--- src/rtl/mux_arb_pkg.sv ---
// mux_arb_pkg: shared definitions for the two-source mux arbiter.
//   state_t  - FSM state encoding (IDLE / GNT0 / GNT1)
//   SEL_D0/1 - mux select values passing d0 / d1
//   CNT_W    - width of the per-grant beat counter
//   sat_inc  - saturating increment for the beat counter
package mux_arb_pkg;

  typedef enum logic [1:0] {
    IDLE = 2'b00,
    GNT0 = 2'b01,
    GNT1 = 2'b10
  } state_t;

  localparam logic SEL_D0 = 1'b0;
  localparam logic SEL_D1 = 1'b1;

  localparam int CNT_W = 8;

  // Increment that sticks at all-ones instead of wrapping.
  function automatic logic [CNT_W-1:0] sat_inc(input logic [CNT_W-1:0] v);
    logic [CNT_W-1:0] r;
    if (v == {CNT_W{1'b1}}) begin
      r = v;
    end else begin
      r = v + {{(CNT_W-1){1'b0}}, 1'b1};
    end
    return r;
  endfunction

endpackage

--- src/rtl/mux_arbiter_mux.sv ---
// mux: single-bit 2:1 multiplexer cell of the shared datapath.
// Ports:
//   s  - select (0 passes d0, 1 passes d1)
//   d0 - input 0
//   d1 - input 1
//   y  - selected output (combinational)
module mux (
  input  logic s,
  input  logic d0,
  input  logic d1,
  output logic y
);

  assign y = s ? d1 : d0;

endmodule

--- src/rtl/mux_arbiter.sv ---
// mux_arbiter: two-requester round-robin arbiter that owns the select of the
// shared 2:1 mux, sequences bursts from both sources through it, and presents
// the registered mux output downstream with a valid strobe.
//
// Optional feature macro: MUX_ARB_TIMEOUT_EN
//   defined   - a burst is cut after MAX_BURST beats when the other source
//               is waiting; otherwise the beat counter saturates.
//   undefined - no beat counter is built; bursts are unbounded.
//
// Parameters:
//   WIDTH     - data width in bits
//   MAX_BURST - beat limit per grant (1..255), timeout build only
// Ports:
//   clk, rst_n   - clock (rising edge), asynchronous active-low reset
//   req0, req1   - per-source request, held for the whole burst
//   last0, last1 - per-source final-beat marker
//   d0, d1       - per-source data
//   gnt0, gnt1   - grant, decoded from the state register
//   sel          - mux select driven into the mux cells
//   y, y_valid   - registered mux output and its beat strobe
module mux_arbiter
  import mux_arb_pkg::*;
#(
  parameter int WIDTH     = 1,
  parameter int MAX_BURST = 8
) (
  input  logic             clk,
  input  logic             rst_n,
  input  logic             req0,
  input  logic             req1,
  input  logic             last0,
  input  logic             last1,
  input  logic [WIDTH-1:0] d0,
  input  logic [WIDTH-1:0] d1,
  output logic             gnt0,
  output logic             gnt1,
  output logic             sel,
  output logic [WIDTH-1:0] y,
  output logic             y_valid
);

  state_t           state_r;
  state_t           state_nxt_s;
  logic             ptr_r;        // 0: favour source 0, 1: favour source 1
  logic             ptr_nxt_s;
  logic             sel_r;
  logic             sel_nxt_s;
  logic             beat_s;
  logic             limit_s;      // beat counter has reached the burst limit
  logic [WIDTH-1:0] mux_y_s;
  logic [WIDTH-1:0] y_r;
  logic             y_valid_r;

  if ((MAX_BURST < 1) || (MAX_BURST > 255)) begin : g_bad_max_burst
    $error("mux_arbiter: MAX_BURST must be in 1..255");
  end

  // Datapath: one mux cell per data bit, all steered by the registered select.
  for (genvar i = 0; i < WIDTH; i++) begin : g_mux
    mux u_mux (
      .s  (sel_r),
      .d0 (d0[i]),
      .d1 (d1[i]),
      .y  (mux_y_s[i])
    );
  end

`ifdef MUX_ARB_TIMEOUT_EN
  logic [CNT_W-1:0] cnt_r;
  logic             entry_s;

  // Counter reaching MAX_BURST on this beat means it already holds MAX_BURST-1.
  assign limit_s = (cnt_r >= CNT_W'(MAX_BURST - 1));
  assign entry_s = (state_nxt_s != state_r) && (state_nxt_s != IDLE);

  // Beat counter: cleared on every grant entry, saturating count of beats.
  always_ff @(posedge clk or negedge rst_n) begin
    if (!rst_n) begin
      cnt_r <= {CNT_W{1'b0}};
    end else if (entry_s) begin
      cnt_r <= {CNT_W{1'b0}};
    end else if (beat_s) begin
      cnt_r <= sat_inc(cnt_r);
    end else begin
      cnt_r <= cnt_r;
    end
  end
`else
  assign limit_s = 1'b0;
`endif

  // Next-state, pointer and beat decode. An end-of-burst hands over directly
  // when the other source is already requesting, so the stream has no bubble.
  always_comb begin
    state_nxt_s = state_r;
    ptr_nxt_s   = ptr_r;
    beat_s      = 1'b0;
    case (state_r)
      IDLE: begin
        if (req0 && req1) begin
          state_nxt_s = ptr_r ? GNT1 : GNT0;
        end else if (req0) begin
          state_nxt_s = GNT0;
        end else if (req1) begin
          state_nxt_s = GNT1;
        end else begin
          state_nxt_s = IDLE;
        end
      end
      GNT0: begin
        beat_s = req0;
        if (!req0 || last0 || (limit_s && req1)) begin
          ptr_nxt_s   = 1'b1;
          state_nxt_s = req1 ? GNT1 : IDLE;
        end else begin
          state_nxt_s = GNT0;
        end
      end
      GNT1: begin
        beat_s = req1;
        if (!req1 || last1 || (limit_s && req0)) begin
          ptr_nxt_s   = 1'b0;
          state_nxt_s = req0 ? GNT0 : IDLE;
        end else begin
          state_nxt_s = GNT1;
        end
      end
      default: begin
        state_nxt_s = IDLE;
      end
    endcase
  end

  // Select follows the grant being entered or held; it keeps its value in IDLE.
  always_comb begin
    sel_nxt_s = sel_r;
    case (state_nxt_s)
      GNT0:    sel_nxt_s = SEL_D0;
      GNT1:    sel_nxt_s = SEL_D1;
      default: sel_nxt_s = sel_r;
    endcase
  end

  // Control registers: FSM state, round-robin pointer, mux select.
  always_ff @(posedge clk or negedge rst_n) begin
    if (!rst_n) begin
      state_r <= IDLE;
      ptr_r   <= 1'b0;
      sel_r   <= SEL_D0;
    end else begin
      state_r <= state_nxt_s;
      ptr_r   <= ptr_nxt_s;
      sel_r   <= sel_nxt_s;
    end
  end

  // Output register: capture the mux on a beat, hold data otherwise.
  always_ff @(posedge clk or negedge rst_n) begin
    if (!rst_n) begin
      y_r       <= {WIDTH{1'b0}};
      y_valid_r <= 1'b0;
    end else if (beat_s) begin
      y_r       <= mux_y_s;
      y_valid_r <= 1'b1;
    end else begin
      y_r       <= y_r;
      y_valid_r <= 1'b0;
    end
  end

  assign gnt0    = (state_r == GNT0);
  assign gnt1    = (state_r == GNT1);
  assign sel     = sel_r;
  assign y       = y_r;
  assign y_valid = y_valid_r;

endmodule

--- config.mk ---
export PLATFORM = ihp-sg13g2
export DESIGN_NAME = mux_arbiter
export DESIGN_NICKNAME = d
export VERILOG_FILES = /design/src/rtl/mux_arb_pkg.sv /design/src/rtl/mux_arbiter_mux.sv /design/src/rtl/mux_arbiter.sv
export SDC_FILE = /design/constraint.sdc
export NUM_CORES = 1
export LEC_CHECK = 0
export BUFFER_PORTS_ARGS = -buffer_cell sg13g2_buf_2
export CAP_MARGIN = 20
export CORE_AREA = 30 30 93 96
export CTS_BUF_LIST = sg13g2_buf_4 sg13g2_buf_8
export CTS_CLUSTER_DIAMETER = 40
export DETAILED_ROUTE_END_ITERATION = 6
export DIE_AREA = 0 0 123 126
export GPL_TIMING_DRIVEN = 0
export SLEW_MARGIN = 25
export SYNTH_ARGS = -nofsm -noshare
export SYNTH_HDL_FRONTEND = slang
export SYNTH_SLANG_ARGS = --single-unit
--- constraint.sdc ---
create_clock -name clk -period 1.6 [get_ports clk]
set_input_delay 0.16 -clock clk [delete_from_list [all_inputs] [get_ports clk]]
set_output_delay 0.16 -clock clk [all_outputs]
set_load 0.1 [all_outputs]
Word level (Yosys, flattened, before mapping)
Index checks and enable logic that the tools add are counted.

Flip-flop bits (word level): 6. Input port bits: 8. Output and inout port bits: 5. Word-level logic and storage cells: 35.

Eq/ne operators: 6. Mux-type cells: 15. Reductions and logical operators: 9.

Operators by type and width (count): 2-bit 2-to-1 mux (6); 1-bit one-hot mux with 2 select lines (3); 2-bit one-hot mux with 3 select lines (1); 1-bit 2-to-1 mux (5); 2-bit by 1-bit equality test with 1-bit output (second input constant) (2); 2-bit equality test (second input constant) (2); 2-bit by 1-bit != test with 1-bit output (second input constant) (2); 2-bit nonzero test (2); 3-bit AND reduction (1); 1-bit logical NOT (2); 2-bit logical NOT (1); 1-bit logical OR (2); 1-bit logical AND (1).

Logic depth before layout (Yosys ltp)
Gate-level depths: netlist (run 1).

Depth in word-level cells: 6. Mapped depth: 4. Gate-level depth less buffers: 4.

Modules after synthesis
Synthesis (run 1) repeated with hierarchy kept, for this count alone.

Cell total of the unflattened synthesis: 31. Area, all modules: 546.1 um2.

Modules (own cells, without submodules): mux_arbiter (instances 1, cells an instance 30, area each 528.0 um2, seq. area each 293.9 um2); mux (instances 1, cells an instance 1, area each 18.1 um2, seq. area each 0.0 um2).

Worst setup path before layout (run 1)
Ideal clock, no wire load.

Path kind: reg-to-reg. Start point: reg state_r[1]. End point: reg y_r (netlist: y). Library setup time: 0.124 ns. Arrival: 0.973 ns. Data required time: 1.476 ns. Path slack: 0.503 ns. Stages on the path, launching flop included: 5. Path buffers: 0. Clock period less this slack: 1.097 ns. Cells stage by stage: dfrbpq_1 > inv_2 > nor2_2 > a22oi_1 > mux2_1.

Longest elaborated chain between the ends: 2. Elaborated cells on any way between the ends: 3. Classes of those cells: eq/ne (2); mux (1).

RTL lines: start, declared (line mux_arbiter.sv:42) `state_t state_r;`; start signal, assigned (line mux_arbiter.sv:151) `state_r <= state_nxt_s;`; 2-bit equality test; named net gnt1 (line mux_arbiter.sv:36) `output logic gnt1,`; 1-bit one-hot mux with 2 select lines (line mux_arbiter.sv:98) `case (state_r)`; end signal, assigned (line mux_arbiter.sv:160) `y_r <= {WIDTH{1'b0}};`; end signal, assigned (line mux_arbiter.sv:163) `y_r <= mux_y_s;`; end signal, assigned (line mux_arbiter.sv:166) `y_r <= y_r;`; end, declared (line mux_arbiter.sv:51) `logic [WIDTH-1:0] y_r;`.

The timed path passes the listed nets, and every way through them passes these cells. A chain may end at the register's enable or synchronous reset.

Worst setup path in the final report (run 1)
Start point: reg state_r[1]. End point: out gnt1.

Longest elaborated chain between the ends: 1.

RTL lines: 2-bit equality test (line mux_arbiter.sv:172) `assign gnt1 = (state_r == GNT1);`; end, declared (line mux_arbiter.sv:36).

Every way passes these cells.

==> flow_summary.json, run 1 <==
{
  "grt_max_degree": 9,
  "dp_slack_ns": 0.8041,
  "root_buffer": "buf_4",
  "netlist_top_cells_area": "dfrbpq_1 (54%), a21o_1 (7.0%), mux2_1 (6.6%), a21oi_1 (5.0%), o21ai_1 (5.0%)",
  "synth_flop_cell": "dfrbpq_1",
  "intPower_uw": 384.9,
  "cts.clk_slew.worst_paths_ns": 0.03,
  "synth_area_um2": 546.1,
  "cts_buffer_depth": 2,
  "cts_max_level": 1,
  "critPathMaxStageDelay_ns": 0.27,
  "ios": 13,
  "fin_skew_ns": 0.0007529,
  "diodes": 0,
  "die_area_um2": 15500,
  "cts_made_buffers": 3,
  "cap_violations": 0,
  "cp-end-kind": "output port",
  "switchingPower_uw": 203.2,
  "min_path_type": "in -> async",
  "synth_top_cell_area_share_pct": 53.82,
  "drv_fanout": 0,
  "std_cell_rows": 17,
  "nets": 56,
  "drcViolationCount": 0,
  "maxSlewViolCount": 0,
  "whs_ns": 0.2271,
  "worstMarginPinSlew_ns": 0.2170,
  "grt_antenna_before_repair": 0,
  "postCtsSetupRepairBufs": 0,
  "status": "finished, final reports clean",
  "setup_violations": 0,
  "grt_pass1_wl_um": 1699,
  "vias": 234,
  "cp_max_fo": 8,
  "route.metal3.wl_um": 375,
  "drt-initial-drc-count": 6,
  "worstPathRequired_ns": 1.44,
  "die-width_um": 123,
  "synth_warnings": 1,
  "min_period_over_period_pct": 58.51,
  "finalNonFillerCells": 46,
  "wire_per_inst_um": 24.13,
  "fin_crit_ns": 0.9362,
  "dr.pass1.iters": 3,
  "viasPerCell": 5.087,
  "finalHoldViolations": 0,
  "crit_slowest_cell": "dfrbpq_1",
  "p_sw_share_pct": 34.54,
  "power_frac_clock_pct": 16.9,
  "rsz0062_at_grt": "false",
  "drtAntennaViolNets": 0,
  "yosysSeqAreaShare_pct": 53.82,
  "cp.arrival_ns": 0.78,
  "wl_um": 1110,
  "synth_seq_cells": 6,
  "die_y_um": 126,
  "area_growth_pct": 27.91,
  "drive_above_1_share_pct": 39.13,
  "clk_latency_ns": 0.15,
  "avgSynthCellArea_um2": 17.62,
  "core_um2": 4010,
  "wl_metal2_um": 735,
  "tns_ns": 0,
  "cts_tree": "built",
  "portBuffers": 12,
  "post-place-cells": 43,
  "comb_power_share_pct": 35.5,
  "ir_drop_mv": 0.8592,
  "metal4_length_um": 0,
  "groute.usage.overall_pct": 1.070,
  "yosys.area.top_type": "dfrbpq_1",
  "cts_resized": 0,
  "dp_hpwl_um": 958.5,
  "num_tap_cells": 0,
  "slew_headroom_pct": 91.35,
  "utilization_pct": 17.42,
  "synth.net_count": 39,
  "hold_buffers": 0,
  "synth_cells": 31,
  "fmax_mhz": 1068,
  "powerDensity_nw_per_um2": 842.1,
  "cp-start-kind": "flop",
  "globalplace.congestion": 0.4870,
  "worst_slack_ns": 0.6638,
  "clkSinkCount": 6,
  "crit_path_cell_trace": "inv_2 > nor2_2 > buf_2",
  "grt_pass1_vias": 253,
  "ys_types": 15,
  "leakagePower_nw": 208.2,
  "pwr-share-seq_pct": 47.6,
  "gr-total-overflow": 0,
  "initial_core_util_pct": 13.62,
  "criticalPathCategory": "reg -> out"
}
-- metrics by stage --
stage               power [mW]  instance area, um2
global placement        0.4951               655.0
floorplan               0.4466               546.1
global route            0.6127               698.5
detailed placement      0.4954               655.0
finish                  0.5883               698.5
CTS                     0.5961               698.5
-- registers in the layout (all words and copies together) (netlist names) --
signal	flops
state_r	2
ptr_r	1
sel	1
y	1
y_valid	1
-- cell families (layout without fill, tap and decap cells) --
family,count (synthesis),count (layout),synth area share [%]
AOI/OAI and AO/OA,10,10,18.93
muxes,2,2,6.645
DFF,6,6,53.82
and+or+nand+nor,8,8,15.28
buffers and inverters,5,20,5.316
-- worst paths after layout --
kind                                 start         end  slack, ns  cells past startpoint
worst max-delay path            state_r[1]        gnt1       0.66                      3
worst min-delay path                 rst_n     y_valid       0.23                      1
worst max register to register  state_r[1]           y       0.81                      4
worst min register to register           y           y       0.31                      1
max in group asynchronous            rst_n         sel       1.35                      1
min in group clk                      req0  state_r[0]       0.25                      4
-- layout by cell type (no fill, tap or decap), types with 2 or more instances in the layout --
master / count
a21o_1: 3
a21oi_1: 3
dfrbpq_1: 6
inv_1: 4
buf_2: 12
o21ai_1: 3
mux2_1: 2
nor2b_1: 2
buf_4: 3
-- cell type report --
| cell class | count | area, um2 |
|---|---|---|
| clock buffers | 3 | 43.55 |
| fillers | 301 | 3311 |
| inverters | 5 | 29.03 |
| multi-input cells | 20 | 223.2 |
| flip-flops and latches | 6 | 293.9 |
| repair buffers | 12 | 108.9 |
-- synth_stat cells (2+ instances only) --
| master | n |
|---|---|
| nor2b_1 | 2 |
| dfrbpq_1 | 6 |
| a21oi_1 | 3 |
| inv_1 | 4 |
| mux2_1 | 2 |
| o21ai_1 | 3 |
| a21o_1 | 3 |
-- power by group through the flow --
stage / Sequential (mW) / Combinational [mW] / Clock [mW]
finish: 0.280 / 0.209 / 0.0993
global route: 0.285 / 0.222 / 0.106
CTS: 0.282 / 0.212 / 0.102
detailed placement: 0.284 / 0.212 / 0
global placement: 0.283 / 0.212 / 0
floorplan: 0.363 / 0.0838 / 0
-- worst max-delay path: cells and delay by family, from the launching register on --
| family | cells | cell delay, ns |
|---|---|---|
| buf+inv | 2 | 0.29 |
| flops | 1 | 0.27 |
| simple gates | 1 | 0.06 |
-- routing by layer --
metal   up-vias  global-route usage, %  part of all wire, %
Metal1      139                      -                    -
Metal5        -                      0                    0
Metal2       95                  2.868                   66
Metal4        0                      0                    0
Metal3        0                  1.576                   34
Note: power is estimated with default switching activity, not from simulation.
==> inputs of run 2 (changes only) <==
==> constraint.sdc (replaced) <==
create_clock -name clk -period 0.8 [get_ports clk]
set_input_delay 0.08 -clock clk [delete_from_list [all_inputs] [get_ports clk]]
set_output_delay 0.08 -clock clk [all_outputs]
set_load 0.1 [all_outputs]
==> flow_summary.json, run 2 (synthesized netlist as in run 1, its figures left out) <==
{
  "status": "finished, final reports clean",
  "power_frac_clock_pct": 17.5,
  "finalHoldViolations": 0,
  "ir_drop_mv": 1.047,
  "postCtsSetupRepairBufs": 0,
  "largest_register_ffs": 2,
  "pwr-share-seq_pct": 46.3,
  "finalNonFillerCells": 47,
  "switchingPower_uw": 427.3,
  "grt_pass1_vias": 265,
  "crit_start": "state_r[1]",
  "worstPathRequired_ns": 0.72,
  "viasPerCell": 5.319,
  "cp.arrival_ns": 0.69,
  "drv_fanout": 0,
  "vias": 250,
  "groute.usage.overall_pct": 1.166,
  "cp-start-kind": "flop",
  "crit_slowest_cell": "dfrbpq_2",
  "grt_busiest_layer": "Metal2",
  "leakagePower_nw": 205.3,
  "cts.clk_slew.worst_paths_ns": 0.03,
  "drive_above_1_share_pct": 44.68,
  "nets": 56,
  "drcViolationCount": 0,
  "wl_um": 1208,
  "metal4_length_um": 0,
  "clk_latency_ns": 0.16,
  "critPathMaxStageDelay_ns": 0.25,
  "crit_path_cell_trace": "inv_4 > nor2_2 > buf_4",
  "fin_crit_ns": 0.7654,
  "route.metal3.wl_um": 393,
  "p_sw_share_pct": 34.88,
  "tns_ns": 0,
  "maxSlewViolCount": 0,
  "gr-total-overflow": 0,
  "dr.pass1.iters": 2,
  "cts_tree": "built",
  "slew_headroom_pct": 91.30,
  "area_growth_pct": 34.55,
  "die-width_um": 123,
  "min_period_over_period_pct": 95.68,
  "std_cell_rows": 17,
  "fin_skew_ns": 0.002242,
  "cts_made_buffers": 3,
  "cp-end-kind": "output port",
  "cap_violations": 0,
  "layout_common_cells": "buf_2 (10), inv_1 (5), buf_4 (4), dfrbpq_1 (4)",
  "worstMarginPinSlew_ns": 0.2182,
  "portBuffers": 12,
  "core_um2": 4010,
  "dp_hpwl_um": 1032,
  "wl_metal2_um": 814,
  "clkSinkCount": 6,
  "min_path_type": "in -> async",
  "initial_core_util_pct": 13.62,
  "drtAntennaViolNets": 0,
  "drt-initial-drc-count": 11,
  "grt_pass1_wl_um": 1843,
  "comb_power_share_pct": 36.2,
  "grt_max_degree": 9,
  "powerDensity_nw_per_um2": 1667,
  "root_buffer": "buf_4",
  "fmax_mhz": 1307,
  "num_tap_cells": 0,
  "grt_use_metal3_pct": 1.486,
  "intPower_uw": 797.5,
  "cts_buffer_depth": 2,
  "setup_violations": 0,
  "top_register": "state_r",
  "utilization_pct": 18.33,
  "grt_use_metal2_pct": 3.436,
  "dp_slack_ns": 0.03638,
  "use_metal4_pct": 0,
  "criticalPathCategory": "reg -> out",
  "reg2reg_from": "state_r[1]",
  "grt_antenna_before_repair": 0,
  "post-place-cells": 43,
  "wire_per_inst_um": 25.70,
  "cp_max_fo": 8,
  "die_area_um2": 15500,
  "worst_slack_ns": 0.03459,
  "diodes": 0,
  "cts_max_level": 1,
  "globalplace.congestion": 0.4863,
  "ios": 13,
  "rsz0062_at_grt": "true",
  "die_y_um": 126,
  "layout_commonest_cell": "buf_2"
}
[run 2: cell types whose count changed in the layout (fill, tap and decap cells not counted), sizes merged]
cell / before / now
inv: 5 / 6
[run 2: power groups by stage]
stage | combinational [mW] | clock, mW | sequential (mW)
6_report | 0.443 | 0.214 | 0.568
2_1_floorplan | 0.168 | 0 | 0.728
5_1_grt | 0.472 | 0.235 | 0.576
3_5_place_dp | 0.429 | 0 | 0.568
4_1_cts | 0.450 | 0.218 | 0.566
3_3_place_gp | 0.423 | 0 | 0.568
[run 2: cell type report]
class	instances	area, um2
clock buffer	3	43.55
clock inverter	1	5.443
fill	305	3275
inverter	5	32.66
timing repair buffer	12	128.8
multi-input combinational	20	226.8
sequential	6	297.6
[run 2: per-stage QoR]
stage	power, mW	area, um2	hold WS (ns)
finish	1.225	734.8	0.1460
global route	1.283	734.8	0.1529
floorplan	0.8957	547.9	0.1770
CTS	1.234	729.4	0.1475
detailed placement	0.9967	656.8	0.3125
global placement	0.9915	656.8	0.3067
[run 2: final timing paths]
check | endpoint | slack, ns | cells past startpoint
max | gnt1 | 0.03 | 3
min | y_valid | 0.15 | 1
max reg2reg | sel | 0.05 | 4
min reg2reg | y | 0.32 | 1
max in group asynchronous | sel | 0.63 | 1
min in group clk | state_r[0] | 0.15 | 4
[run 2: what timing repair did]
action,4_1_cts,5_1_grt
hold buffers,0,0
setup endpoints to repair,2,3
resized for setup,4,2
pin swaps,0,0
[run 2: worst max-delay path: cells and delay by family, from the launching register on]
| family | cells | cell delay, ns |
|---|---|---|
| buf+inv | 2 | 0.21 |
| flops | 1 | 0.25 |
| simple gates | 1 | 0.06 |
[run 2: routing by layer]
layer,part of all wire (%),up-vias
Metal5,0,-
Metal4,0,0
Metal3,33,0
Metal2,67,109
Metal1,-,141
==> inputs of run 3 (changes only) <==
--- a/config.mk
+++ b/config.mk
@@ -13,6 +13,7 @@
 export DETAILED_ROUTE_END_ITERATION = 6
 export DIE_AREA = 0 0 123 126
 export GPL_TIMING_DRIVEN = 0
+export REMOVE_ABC_BUFFERS = 1
 export SLEW_MARGIN = 25
 export SYNTH_ARGS = -nofsm -noshare
 export SYNTH_HDL_FRONTEND = slang
==> flow_summary.json, run 3 (synthesized netlist as in run 1, its figures left out) <==
{
  "status": "finished, final reports clean",
  "critPathMaxStageDelay_ns": 0.23,
  "path_buf_inv": 2,
  "cts_buffer_depth": 2,
  "worstPathRequired_ns": 0.72,
  "cts_max_level": 1,
  "fin_crit_ns": 0.7469,
  "portBuffers": 12,
  "cts_tree": "built",
  "area_growth_pct": 35.55,
  "grt_pass1_wl_um": 1756,
  "drv_fanout": 0,
  "critPathTopFamily": "flip-flops",
  "nets": 58,
  "grt_max_degree": 9,
  "top_register": "state_r",
  "slew_headroom_pct": 91.36,
  "vias": 247,
  "criticalPathCategory": "reg -> out",
  "fill_cells": 300,
  "dp_hpwl_um": 958.5,
  "cts_made_buffers": 3,
  "crit_slowest_cell": "dfrbpq_2",
  "groute.usage.overall_pct": 1.108,
  "clkSinkCount": 6,
  "ir_drop_mv": 2.093,
  "num_tap_cells": 0,
  "ios": 13,
  "wl_um": 1205,
  "drtAntennaViolNets": 0,
  "std_cell_rows": 17,
  "dr.pass1.iters": 2,
  "viasPerCell": 5.146,
  "min_period_over_period_pct": 93.37,
  "clk_latency_ns": 0.15,
  "core_um2": 4010,
  "layout_commonest_cell": "buf_2",
  "min_path_type": "in -> async",
  "maxSlewViolCount": 0,
  "drcViolationCount": 0,
  "largest_register_ffs": 2,
  "drive_above_1_share_pct": 43.75,
  "worst_slack_ns": 0.05305,
  "root_buffer": "buf_4",
  "die_area_um2": 15500,
  "worstMarginPinSlew_ns": 0.2167,
  "drt-initial-drc-count": 24,
  "dp_slack_ns": 0.004127,
  "cp-end-kind": "output port",
  "powerDensity_nw_per_um2": 1637,
  "fin_skew_ns": 0.0003628,
  "diodes": 0,
  "tns_ns": 0,
  "wire_per_inst_um": 25.10,
  "finalHoldViolations": 0,
  "die_y_um": 126,
  "cp-start-kind": "flop",
  "gr-total-overflow": 0,
  "setup_violations": 0,
  "grt_antenna_before_repair": 0,
  "grt_pass1_vias": 250,
  "cp.arrival_ns": 0.67,
  "cap_violations": 0,
  "fmax_mhz": 1339,
  "cp_max_fo": 8,
  "die-width_um": 123,
  "initial_core_util_pct": 13.62,
  "globalplace.congestion": 0.4870,
  "cts.clk_slew.worst_paths_ns": 0.03,
  "layout_common_cells": "buf_2 (10), inv_1 (4), buf_4 (4), dfrbpq_1 (4)",
  "leakagePower_nw": 206.2,
  "crit_path_cell_trace": "inv_2 > nor2_2 > buf_4",
  "rsz0062_at_grt": "false"
}
run 3: changes by cell type in the layout (fill, tap and decap cells not counted):
| cell | change |
|---|---|
| buf_1 | +2 |
| inv_1 | -1 |
| inv_2 | +1 |
| inv_4 | -1 |
run 3: area by class of cell:
class | instances | area, um2 | share of cell area, %
inverters | 5 | 29.03 | 3.922
flip-flops and latches | 6 | 297.6 | 40.20
clock buffers | 3 | 43.55 | 5.882
multi-input cells | 20 | 226.8 | 30.64
repair buffers | 14 | 143.3 | 19.36
run 3: timing repair:
item                                    4_1_cts  5_1_grt
endpoints found under the setup margin        3        3
hold buffers                                  0        0
endpoints found under the hold margin         0        0
setup buffers                                 0        2
resized for setup                             4        2
run 3: layer usage:
layer / share of wire, % / wire (um) / vias to the layer above / global-route usage (%)
Metal4: 0.33 / 4 / 0 / 0
Metal1: - / - / 143 / -
Metal3: 31 / 378 / 2 / 1.576
Metal5: 0 / 0 / - / 0
Metal2: 68 / 822 / 102 / 3.048
run 3: through the flow:
| step | cells | cell area (um2) | power, mW | hold WS, ns | utilization (%) |
|---|---|---|---|---|---|
| finish | 48 | 740.3 | 1.212 | 0.1471 | 18.46 |
| global route | 48 | 740.3 | 1.259 | 0.1596 | 18.46 |
| CTS | 46 | 720.3 | 1.212 | 0.1496 | 17.96 |
| detailed placement | 43 | 655.0 | 0.9907 | 0.3090 | 16.33 |
| global placement | 43 | 655.0 | 0.9901 | 0.3074 | 16.33 |
| floorplan | 31 | 546.1 | 0.8932 | 0.1770 | - |
run 3: worst paths after layout:
check | start | end | cells after the start | slack, ns
min reg2reg | y | y | 1 | 0.31
min in group clk | req0 | state_r[0] | 4 | 0.16
max reg2reg | state_r[1] | y | 4 | 0.06
max | state_r[1] | gnt1 | 3 | 0.05
max in group asynchronous | rst_n | sel | 1 | 0.63
min | rst_n | y_valid | 1 | 0.15
run 3: where the power goes:
group / internal, mW / switching, mW / total [mW]
clock network: 0.136 / 0.0627 / 0.199
logic: 0.137 / 0.311 / 0.448
registers: 0.524 / 0.0409 / 0.564
